==> src/rtl/digit_serial_adder_pkg.sv <==
// Shared definitions for the digit-serial adder: state encoding, default geometry
// and the digit-counter width helper.
package digit_serial_adder_pkg;

  typedef enum logic [1:0] {
    ST_IDLE = 2'd0,
    ST_RUN  = 2'd1,
    ST_DONE = 2'd2
  } state_t;

  localparam int DEF_WIDTH = 16;
  localparam int DEF_DIGIT = 4;

  // ceil(log2(n)) with a floor of one bit so N=1 still has a counter
  function automatic int cnt_width(input int n);
    return (n <= 2) ? 1 : $clog2(n);
  endfunction

endpackage

==> src/rtl/digit_serial_adder_rca_digit.sv <==
// DIGIT-bit ripple-carry slice built from full adders; also exposes the carry into
// the top bit so the caller can form signed overflow.
module rca_digit #(
  parameter int DIGIT = 4
) (
  input  logic [DIGIT-1:0] i_a,
  input  logic [DIGIT-1:0] i_b,
  input  logic             i_ci,
  output logic [DIGIT-1:0] o_s,
  output logic             o_co,
  output logic             o_c_msb
);

  always_comb begin
    logic w_c;
    o_s     = '0;
    o_c_msb = 1'b0;
    w_c     = i_ci;
    for (int i = 0; i < DIGIT; i++) begin
      if (i == DIGIT - 1) o_c_msb = w_c;
      o_s[i] = i_a[i] ^ i_b[i] ^ w_c;
      w_c    = (i_a[i] & i_b[i]) | (w_c & (i_a[i] ^ i_b[i]));
    end
    o_co = w_c;
  end

endmodule

==> src/rtl/digit_serial_adder.sv <==
// Multi-cycle add/subtract unit: one DIGIT-bit slice per clock, carry held between
// digits, start/busy/done handshake and signed-overflow flag.
//   state   | meaning
//   ST_IDLE | waiting for start
//   ST_RUN  | one digit per clock, N clocks
//   ST_DONE | one-cycle result pulse; start here chains straight into ST_RUN
module digit_serial_adder
  import digit_serial_adder_pkg::*;
#(
  parameter int WIDTH = DEF_WIDTH,
  parameter int DIGIT = DEF_DIGIT
) (
  input  logic             i_clk,
  input  logic             i_rst,
  input  logic             i_start,
  input  logic [WIDTH-1:0] i_x,
  input  logic [WIDTH-1:0] i_y,
  input  logic             i_c_in,
  input  logic             i_sub,
  output logic             o_busy,
  output logic             o_done,
  output logic [WIDTH-1:0] o_sum,
  output logic             o_c_out,
  output logic             o_overflow
);

  localparam int N  = WIDTH / DIGIT;
  localparam int CW = cnt_width(N);

  if ((DIGIT < 1) || ((WIDTH % DIGIT) != 0)) begin : g_bad_cfg
    $error("digit_serial_adder: WIDTH must be a non-zero multiple of DIGIT");
  end

  state_t           r_state, r_next;
  logic [CW-1:0]    r_cnt;
  logic [WIDTH-1:0] r_xa, r_yb, r_part, r_sum;
  logic             r_carry, r_c_out, r_ovf;

  logic [DIGIT-1:0] w_s;
  logic             w_co, w_c_msb, w_last, w_load;
  logic [WIDTH-1:0] w_full;

  rca_digit #(.DIGIT(DIGIT)) u_rca (
    .i_a     (r_xa[DIGIT-1:0]),
    .i_b     (r_yb[DIGIT-1:0]),
    .i_ci    (r_carry),
    .o_s     (w_s),
    .o_co    (w_co),
    .o_c_msb (w_c_msb)
  );

  assign w_last = (r_cnt == CW'(N - 1));
  assign w_load = i_start && (r_state != ST_RUN);
  // New digit enters at the top; after N shifts the word is fully assembled
  assign w_full = (r_part >> DIGIT) | (WIDTH'(w_s) << (WIDTH - DIGIT));

  always_ff @(posedge i_clk or posedge i_rst) begin
    if (i_rst) r_state <= ST_IDLE;
    else       r_state <= r_next;
  end

  always_comb begin
    r_next = r_state;
    case (r_state)
      ST_IDLE: if (i_start) r_next = ST_RUN;
      ST_RUN:  if (w_last)  r_next = ST_DONE;
      ST_DONE: r_next = i_start ? ST_RUN : ST_IDLE;
      default: r_next = ST_IDLE;
    endcase
  end

  always_comb begin
    o_busy = (r_state == ST_RUN);
    o_done = (r_state == ST_DONE);
  end

  always_ff @(posedge i_clk or posedge i_rst) begin
    if (i_rst) begin
      r_cnt   <= '0;
      r_xa    <= '0;
      r_yb    <= '0;
      r_part  <= '0;
      r_carry <= 1'b0;
      r_sum   <= '0;
      r_c_out <= 1'b0;
      r_ovf   <= 1'b0;
    end else if (w_load) begin
      r_xa    <= i_x;
      r_yb    <= i_sub ? ~i_y : i_y;
      r_carry <= i_sub | i_c_in;
      r_cnt   <= '0;
    end else if (r_state == ST_RUN) begin
      r_xa    <= r_xa >> DIGIT;
      r_yb    <= r_yb >> DIGIT;
      r_carry <= w_co;
      r_part  <= w_full;
      r_cnt   <= w_last ? '0 : r_cnt + CW'(1);
      if (w_last) begin
        r_sum   <= w_full;
        r_c_out <= w_co;
        r_ovf   <= w_c_msb ^ w_co;
      end
    end
  end

  assign o_sum      = r_sum;
  assign o_c_out    = r_c_out;
  assign o_overflow = r_ovf;

endmodule

==> config.mk <==
export PLATFORM = asap7
export DESIGN_NAME = digit_serial_adder
export DESIGN_NICKNAME = d
export VERILOG_FILES = /design/src/rtl/digit_serial_adder_pkg.sv /design/src/rtl/digit_serial_adder_rca_digit.sv /design/src/rtl/digit_serial_adder.sv
export SDC_FILE = /design/constraint.sdc
export NUM_CORES = 1
export LEC_CHECK = 0
export BUFFER_PORTS_ARGS = -buffer_cell BUFx4_ASAP7_75t_R
export CAP_MARGIN = 20
export CORE_MARGIN = 1
export CORE_UTILIZATION = 58
export CORNER = BC
export CTS_CLUSTER_SIZE = 20
export DETAILED_ROUTE_END_ITERATION = 6
export HOLD_SLACK_MARGIN = 5.0
export PLACE_DENSITY = 0.82
export SYNTH_ARGS = -nofsm -noshare
export SYNTH_HDL_FRONTEND = slang
export SYNTH_SLANG_ARGS = --single-unit
==> constraint.sdc <==
# times in ps, capacitances in fF
create_clock -name i_clk -period 324 [get_ports i_clk]
set_clock_uncertainty 10 [all_clocks]
set_input_delay 16.2 -clock i_clk [delete_from_list [all_inputs] [get_ports i_clk]]
set_output_delay 16.2 -clock i_clk [all_outputs]
set_load 1 [all_outputs]
==> impl_metrics.tcl, run 1 <==
set metrics [dict create \
    status "completed" \
    cts_resized 0 \
    pwr-share-seq 0.396 \
    yosysWarnings 1 \
    ir_worst_vdd_mv 7.27 \
    synth_area_leader_cell "DFFASRHQNx1" \
    wl_m3_um 497 \
    yosys.area_share.simple 0.127 \
    clkTransAtPathRegs_ps 24 \
    period_share 0.783 \
    fp.dieH_um 11.4 \
    htree_levels 3 \
    start_kind "flip-flop" \
    crit_arrival_ps 277 \
    syn_area_um2 51.5 \
    drt_wl_total_um 945 \
    slew-limit-headroom 0.249 \
    synth_common_cells "DFFASRHQNx1 (67), INVx1 (44), AOI21x1 (26), BUFx2 (17), OA21x2 (17)" \
    seq_area_frac_synth 0.493 \
    rsz0062_at_grt "no" \
    synth_top_area_frac 0.493 \
    io-pin-count 57 \
    powerDensity_nw_per_um2 25400 \
    hold_viol 0 \
    end_kind "flip-flop" \
    yosys_register_bits 67 \
    cp_data_required_time_ps 347 \
    die_w_um 11.4 \
    maxCapViolations 0 \
    vias 3605 \
    syn_inst 327 \
    p_comb_frac 0.472 \
    slew_violations 0 \
    core_area_um2 86.3 \
    ys_types 32 \
    io_buffers 56 \
    synth_xor_area_frac 0.0529 \
    ys.flop_type "DFFASRHQNx1" \
    synth_comb_area_leader "compound AO/OA/AOI/OAI gates" \
    path_max_fanout 3 \
    n_antenna_cell 0 \
    avgSynthCellArea_um2 0.158 \
    synthAdderAreaFrac 0.0158 \
    cts_tree "done" \
    start_util 0.598 \
    synth_most_common_cell "DFFASRHQNx1" \
    top_layer_used "M5" \
    cts.sinks 67 \
    final.min_clock_period_ps 254 \
    cts_made_buffers 9 \
    root_buffer "BUFx2" \
    fin_nets 540 \
    grt_pass1_wl_um 1600 \
    hp-class "in -> async" \
    dp.cells 495 \
    finalSetupViolCount 0 \
    gp_congestion 0.544 \
    drive_above_1_share 0.399 \
    total_power_mw 1.69 \
    finalHoldWorstSlack_ps 1.22 \
    synth-async-reset-ratio 1.00 \
    clockBufferDepth 2 \
    wl_m2_um 326 \
    hpwl_um 595 \
    holdBufCountCts 61 \
    routedWlPerCell_um 1.65 \
    firstDrtPassIters 4 \
    instances_no_fill 572 \
    synthTopCellsByArea "DFFASRHQNx1 (49%), AOI21x1 (5.9%), INVx1 (3.7%)" \
    grt_pass1_vias 3469 \
    critPathKind "reg -> reg" \
    synth_compound_area_frac 0.221 \
    setup_tns_ps 0 \
    antenna_left 0 \
    drt_iter0_drc 144 \
    via_per_inst 6.30 \
    p_int_mw 1.07 \
    grt.overflow.total 0 \
    dieArea_um2 131 \
    p_clk_frac 0.132 \
    m4_length_um 87 \
    grt_usage 0.0913 \
    switching_share 0.367 \
    grt_start_max_net_pins 68 \
    leakagePower_nw 31.5 \
    rows 34 \
    tightest_slew_ps 240 \
    timing.fmax_mhz 3940 \
    post-cts-setup-buffer-count 0 \
    areaGrowthSynthToFinish_pct 28.7 \
    switchingPower_uw 620 \
    clock_latency_ps 45 \
    remaining_drc_errors 0 \
]
[flip-flops by register name, summed over array words and instances (netlist names)]
| signal | cells |
|---|---|
| o_overflow | 1 |
| o_sum | 16 |
| r_part | 12 |
| r_cnt | 2 |
| r_state | 2 |
| r_yb | 16 |
| r_xa | 16 |
| o_c_out | 1 |
| r_carry | 1 |
[final cells by class]
class                      instances  area, um^2
tap                               68        1.98
fill                             398        19.9
multi-input combinational        184        21.5
inverter                          47        2.16
clock buffer                      16        1.69
sequential                        67        25.4
tie                               67        2.93
timing repair buffer             123        10.7
[stage by stage]
stage                     area, um^2  setup WS [ps]   util
after CTS                       66.3           71.1  0.769
after floorplan                 54.4           82.5      -
after detailed placement        60.2           74.3  0.698
after global placement          60.2           78.4  0.698
final                           66.3           70.4  0.769
after global routing            66.3           62.2  0.769
[power by group through the flow]
stage	clock network [mW]	registers [mW]	logic [mW]
after floorplan	0	0.655	0.665
after global placement	0	0.674	0.768
after detailed placement	0	0.678	0.776
after CTS	0.223	0.668	0.796
after global routing	0.231	0.677	0.836
final	0.223	0.668	0.796
[critical path, stage by stage, from the launching register on]
cell,delay [ps]
DFFASRHQNx1,49
INVx1,13
FAx1,14
INVx1,12
FAx1,18
FAx1,26
INVx1,15
FAx1,26
XOR2x2,31
OR4x1,12
OA21x2,15
[cell usage in the layout, fill, tap and decap left out]
cell	n
AO22x1	13
FAx1	4
XOR2x2	5
BUFx12	2
INVx1	43
AOI22x1	1
BUFx2	73
AND2x2	14
INVx3	1
NAND2x1	8
AND3x1	13
NOR2x1	13
OA211x2	8
OAI22x1	12
BUFx8	2
AND4x1	15
INVx2	2
BUFx3	6
NAND2x2	1
BUFx4	56
OR3x1	2
OA21x2	17
AOI21x1	26
AO21x1	1
OR4x1	4
OR2x2	1
INVx4	1
AO32x1	1
TIEHIx1	67
AO221x1	13
DFFASRHQNx1	67
XNOR2x2	12
[cell families after synthesis]
| family | count (synthesis) |
|---|---|
| AO/OA/AOI/OAI | 92 |
| buffers and inverters | 75 |
| AND/OR/NAND/NOR | 71 |
| flip-flops | 67 |
| XOR/XNOR | 17 |
| adder cells (fa/ha/maj) | 4 |
| other | 1 |
[metal layers]
| metal | up-vias | global-route usage |
|---|---|---|
| M7 | - | 0 |
| M6 | 0 | 0 |
| M5 | 0 | 0.0330 |
| M4 | 41 | 0.0298 |
| M3 | 214 | 0.187 |
| M2 | 1966 | 0.199 |
| M1 | 1384 | - |
[final timing paths]
check | startpoint | end | slack [ps] | depth (start not counted)
worst max register to register | r_carry | o_overflow | 70 | 10
worst max-delay path | r_carry | o_overflow | 70 | 10
max in group asynchronous | i_rst | r_xa[13] | 244 | 2
worst min-delay path | i_rst | o_sum[9] | 1 | 2
worst min register to register | r_yb[5] | r_yb[1] | 25 | 1
min in group i_clk | i_x[13] | r_xa[13] | 8 | 4
Power figures use the tool's default switching activity.
==> inputs of run 2 (changes only) <==
--- a/config.mk
+++ b/config.mk
@@ -8,12 +8,12 @@
 export BUFFER_PORTS_ARGS = -buffer_cell BUFx4_ASAP7_75t_R
 export CAP_MARGIN = 20
 export CORE_MARGIN = 1
-export CORE_UTILIZATION = 58
+export CORE_UTILIZATION = 52
 export CORNER = BC
 export CTS_CLUSTER_SIZE = 20
 export DETAILED_ROUTE_END_ITERATION = 6
 export HOLD_SLACK_MARGIN = 5.0
-export PLACE_DENSITY = 0.82
+export PLACE_DENSITY = 0.78
 export SYNTH_ARGS = -nofsm -noshare
 export SYNTH_HDL_FRONTEND = slang
 export SYNTH_SLANG_ARGS = --single-unit
==> constraint.sdc (replaced) <==
# times in ps, capacitances in fF
create_clock -name i_clk -period 200 [get_ports i_clk]
set_clock_uncertainty 10 [all_clocks]
set_input_delay 10 -clock i_clk [delete_from_list [all_inputs] [get_ports i_clk]]
set_output_delay 10 -clock i_clk [all_outputs]
set_load 1 [all_outputs]
==> run 2 against run 1 <==
- the run now ends with negative setup slack unresolved
- die area is 9.5% higher
- critical path depth stayed put
- sequential share of layout area is 1.9 points lower
- register-to-register slack worse by 120 ps
- utilization is 4.3 points lower
- combinational power is 85% higher
- largest cell class unchanged
==> impl_metrics.tcl, run 2 (synthesized netlist as in run 1, its figures left out) <==
set metrics [dict create \
    io_buffers 56 \
    start_util 0.537 \
    fin_nets 577 \
    htree_levels 3 \
    final_util 0.726 \
    top_usage_layer "M2" \
    grt_pass1_vias 3698 \
    final_common_cell "BUFx2" \
    hpwl_um 641 \
    slew-limit-headroom 0.729 \
    cp_data_required_time_ps 222 \
    firstDrtPassIters 4 \
    finalWorstSetupSlack_ps -50.9 \
    powerDensity_nw_per_um2 40900 \
    io-pin-count 57 \
    final.min_clock_period_ps 251 \
    clock_latency_ps 46 \
    tightest_slew_ps 86.8 \
    violations "negative setup slack" \
    start_kind "flip-flop" \
    die_w_um 12.0 \
    hold_viol 0 \
    grt_usage 0.0959 \
    ir_worst_vdd_mv 12.9 \
    fp.dieH_um 12.0 \
    finalSetupViolCount 7 \
    placed_area_um2 61.4 \
    root_buffer "BUFx2" \
    fill_cells 444 \
    clockBufferDepth 2 \
    total_power_mw 2.85 \
    clkTransAtPathRegs_ps 25 \
    vias 3868 \
    timing.fmax_mhz 3990 \
    cts.sinks 67 \
    grt_pass1_wl_um 1740 \
    core_area_um2 96.1 \
    drt_iter0_drc 162 \
    design_area_um2 69.8 \
    finalHoldWorstSlack_ps 6.65 \
    status "complete, but fails checks" \
    rows 36 \
    dieArea_um2 143 \
    m3_usage 0.201 \
    cts_made_buffers 9 \
    via_per_inst 6.31 \
    n_antenna_cell 0 \
    grt.overflow.total 0 \
    critPathKind "reg -> reg" \
    gp_congestion 0.545 \
    use_m4 0.0305 \
    hp-class "in -> reg" \
    use_m2 0.208 \
    antenna_left 0 \
    setup_tns_ps -236 \
    slew_violations 0 \
    crit_arrival_ps 273 \
    drive_above_1_share 0.445 \
    period_share 1.25 \
    grt_start_max_net_pins 38 \
    cts_tree "done" \
    drt_wl_total_um 1060 \
    remaining_drc_errors 0 \
    maxCapViolations 0 \
    leakagePower_nw 34.7 \
    end_kind "flip-flop" \
    areaGrowthSynthToFinish_pct 35.4 \
    path_max_fanout 2 \
    routedWlPerCell_um 1.72 \
    rsz0062_at_grt "yes" \
    final_cell_mix "BUFx2 (87), DFFASRHQNx1 (67), TIEHIx1 (67)" \
]
-- run 2: cell types whose count changed in the layout (fill, tap and decap cells not counted) --
cell,before,now
BUFx6f,0,2
BUFx10,0,1
BUFx12f,0,1
BUFx4,56,59
INVx2,2,5
INVx3,1,2
BUFx8,2,3
BUFx3,6,22
BUFx2,73,87
BUFx12,2,0
INVx1,43,40
-- run 2: path summary, 6_finish.rpt --
check                               from    endpoint  slack (ps)  cells past startpoint
worst max-delay path             r_yb[0]  o_overflow         -51                     10
worst min-delay path               i_sub     r_yb[7]           7                      4
worst max register to register   r_yb[0]  o_overflow         -51                     10
worst min register to register  r_yb[11]     r_yb[7]          24                      1
max in group asynchronous          i_rst    r_yb[15]         137                      6
min in group asynchronous          i_rst    r_xa[13]          16                      6
-- run 2: worst max-delay path, stage by stage, from the launching register on --
cell and delay (ps):
DFFASRHQNx1 48, INVx2 11, FAx1 15, INVx1 12, FAx1 18, FAx1 24
INVx1 15, FAx1 24, XOR2x2 32, OR4x1 11, OA21x2 16
-- run 2: area by class of cell --
class	instances	area [um^2]	area share
clock buffers	15	1.40	0.0201
clock inverters	1	0.0729	0.00104
inverters	47	2.20	0.0316
multi-input cells	184	21.5	0.308
flip-flops and latches	67	25.4	0.364
well taps	72	2.10	0.0301
tie cells	67	2.93	0.0420
repair buffers	160	14.2	0.203
-- run 2: report_power, final --
part           internal, mW  leakage, nW  switching (mW)
sequential            0.869         7.92           0.196
combinational         0.787         25.8           0.679
clock                 0.148         1.03           0.174
-- run 2: per-stage QoR --
stage | setup slack, ps | cells
final | -50.9 | 613
after global placement | -42.1 | 509
after global routing | -58.6 | 613
after CTS | -50.7 | 606
after floorplan | -41.5 | 393
after detailed placement | -47.7 | 509
-- run 2: metal layers --
metal | wire length, um | part of all wire | vias up
M1 | - | - | 1458
M2 | 334 | 0.32 | 2098
M3 | 573 | 0.54 | 270
M4 | 115 | 0.11 | 42
M5 | 34 | 0.032 | 0
M6 | 0 | 0 | 0
M7 | 0 | 0 | -
-- run 2: what timing repair did --
| action | in CTS | in global routing |
|---|---|---|
| setup buffers | 4 | 7 |
| pin swaps | 5 | 8 |
| cloned | 3 | 0 |
| hold buffers | 74 | 1 |
| endpoints found under the setup margin | 8 | 8 |
| resized for setup | 6 | 1 |
| endpoints found under the hold margin | 51 | 1 |
==> inputs of run 3 (changes only) <==
--- a/config.mk
+++ b/config.mk
@@ -5,7 +5,7 @@
 export SDC_FILE = /design/constraint.sdc
 export NUM_CORES = 1
 export LEC_CHECK = 0
-export BUFFER_PORTS_ARGS = -buffer_cell BUFx4_ASAP7_75t_R
+export BUFFER_PORTS_ARGS = -buffer_cell BUFx3_ASAP7_75t_R
 export CAP_MARGIN = 20
 export CORE_MARGIN = 1
 export CORE_UTILIZATION = 52
==> run 3 against run 2 <==
- the flow still finishes with violations (negative setup slack)
- global-route usage is essentially flat
- clock power decreased by 7.8%
- hold slack improved by 1.2 ps
- sequential power barely moved
- first-iteration DRC count shrank 32%
- highest routed layer unchanged
- design area is 0.25% higher
- non-clock buffer count up 20
- largest power group unchanged
- via count grew 1.2%
- critical path type unchanged
==> impl_metrics.tcl, run 3 (synthesized netlist as in run 1, its figures left out) <==
set metrics [dict create \
    final_common_cell "BUFx2" \
    cp_common_cell "FAx1" \
    fin_nets 597 \
    vias 3915 \
    slew_violations 0 \
    htree_levels 3 \
    io-pin-count 57 \
    finalHoldWorstSlack_ps 7.86 \
    routedWlPerCell_um 1.63 \
    worst_path_dominant_cell_family "adder cells" \
    crit_arrival_ps 275 \
    leakagePower_nw 34.0 \
    antenna_left 0 \
    hold_viol 0 \
    timing.fmax_mhz 3970 \
    io_buffers 56 \
    slowest_stage "DFFASRHQNx1" \
    fill_cells 458 \
    max_stage_delay_ps 46 \
    grt.overflow.total 0 \
    areaGrowthSynthToFinish_pct 35.7 \
    switching_share 0.382 \
    grt_start_max_net_pins 53 \
    finalWorstSetupSlack_ps -51.6 \
    clock_latency_ps 47 \
    hpwl_um 648 \
    tightest_slew_ps 84.7 \
    p_comb_frac 0.514 \
    setup_tns_ps -276 \
    powerDensity_nw_per_um2 40100 \
    cts_made_buffers 9 \
    drt_iter0_drc 110 \
    root_buffer "BUFx2" \
    fp.dieH_um 12.0 \
    gp_congestion 0.537 \
    cp_data_required_time_ps 224 \
    final.min_clock_period_ps 252 \
    violations "negative setup slack" \
    grt_usage 0.0955 \
    status "complete, but fails checks" \
    grt_pass1_vias 3935 \
    pwr-share-seq 0.380 \
    firstDrtPassIters 4 \
    drive_above_1_share 0.462 \
    core_area_um2 96.1 \
    remaining_drc_errors 0 \
    finalSetupViolCount 19 \
    cts.sinks 67 \
    slew-limit-headroom 0.735 \
    dieArea_um2 143 \
    end_kind "flip-flop" \
    cts_tree "done" \
    via_per_inst 6.18 \
    start_kind "flip-flop" \
    drt_wl_total_um 1030 \
    path_max_fanout 2 \
    worstPathCellList "INVx1 -> FAx1 -> INVx1 -> FAx1 -> FAx1 -> INVx1 -> FAx1 -> XOR2x2 -> OR4x1 -> OA21x2" \
    ir_worst_vdd_mv 11.5 \
    p_clk_frac 0.106 \
    period_share 1.26 \
    rows 36 \
    critPathKind "reg -> reg" \
    n_antenna_cell 0 \
    p_int_mw 1.73 \
    rsz0062_at_grt "yes" \
    clockBufferDepth 2 \
    switchingPower_mw 1.07 \
    start_util 0.537 \
    maxCapViolations 0 \
    hp-class "in -> reg" \
    final_cell_mix "BUFx2 (113), BUFx3 (70), DFFASRHQNx1 (67), TIEHIx1 (67), INVx1 (42)" \
    total_power_mw 2.80 \
    die_w_um 12.0 \
    grt_pass1_wl_um 1750 \
    path_buf_inv 3 \
    clkTransAtPathRegs_ps 26 \
]
run 3: worst paths after layout:
kind | startpoint | end | slack (ps) | cells past startpoint
setup reg to reg | r_xa[0] | o_overflow | -52 | 10
min in group asynchronous | i_rst | r_xa[13] | 18 | 7
max in group asynchronous | i_rst | r_yb[11] | 127 | 7
hold / removal | i_y[1] | r_yb[1] | 8 | 6
hold reg to reg | r_yb[11] | r_yb[7] | 25 | 1
setup / recovery | r_xa[0] | o_overflow | -52 | 10
run 3: final cells by class:
class,count,area [um^2],area share
inverters,47,2.17,0.0311
well taps,72,2.10,0.0300
flip-flops and latches,67,25.4,0.363
clock buffers,10,0.831,0.0119
repair buffers,180,14.5,0.208
tie cells,67,2.93,0.0419
clock inverters,6,0.481,0.00688
multi-input cells,184,21.5,0.307
run 3: worst min-delay path, cell delays in order:
cell and delay [ps]:
BUFx2 10, BUFx3 11, BUFx2 12, XNOR2x2 16, AND2x2 14, OAI22x1 6
run 3: per-stage QoR:
step / area, um^2 / cells / util / worst slack, ps
floorplan: 54.4 / 393 / - / -41.5
global placement: 60.9 / 512 / 0.634 / -42.0
detailed placement: 60.9 / 512 / 0.634 / -47.5
CTS: 69.7 / 630 / 0.726 / -50.3
global route: 69.9 / 633 / 0.728 / -60.2
finish: 69.9 / 633 / 0.728 / -51.6
run 3: layer usage:
| layer | track usage | up-vias | routed length, um |
|---|---|---|---|
| M5 | 0.0271 | 0 | 34 |
| M2 | 0.194 | 2135 | 330 |
| M1 | - | 1498 | - |
| M3 | 0.209 | 245 | 562 |
| M7 | 0 | - | 0 |
| M4 | 0.0371 | 37 | 104 |
| M6 | 0 | 0 | 0 |
run 3: timing repair:
item / 4_1_cts / 5_1_grt
gates resized for setup: 0 / 2
setup buffers: 1 / 0
pin swaps: 3 / 3
hold buffers: 101 / 3
setup endpoints to repair: 7 / 9
hold endpoints to repair: 96 / 7
run 3: power by group through the flow:
stage                     Combinational, mW  Clock, mW  Sequential [mW]
after floorplan                        1.08          0             1.06
after global placement                 1.31          0             1.08
after detailed placement               1.32          0             1.08
after CTS                              1.43      0.299             1.06
after global routing                   1.51      0.313             1.08
final                                  1.44      0.297             1.06
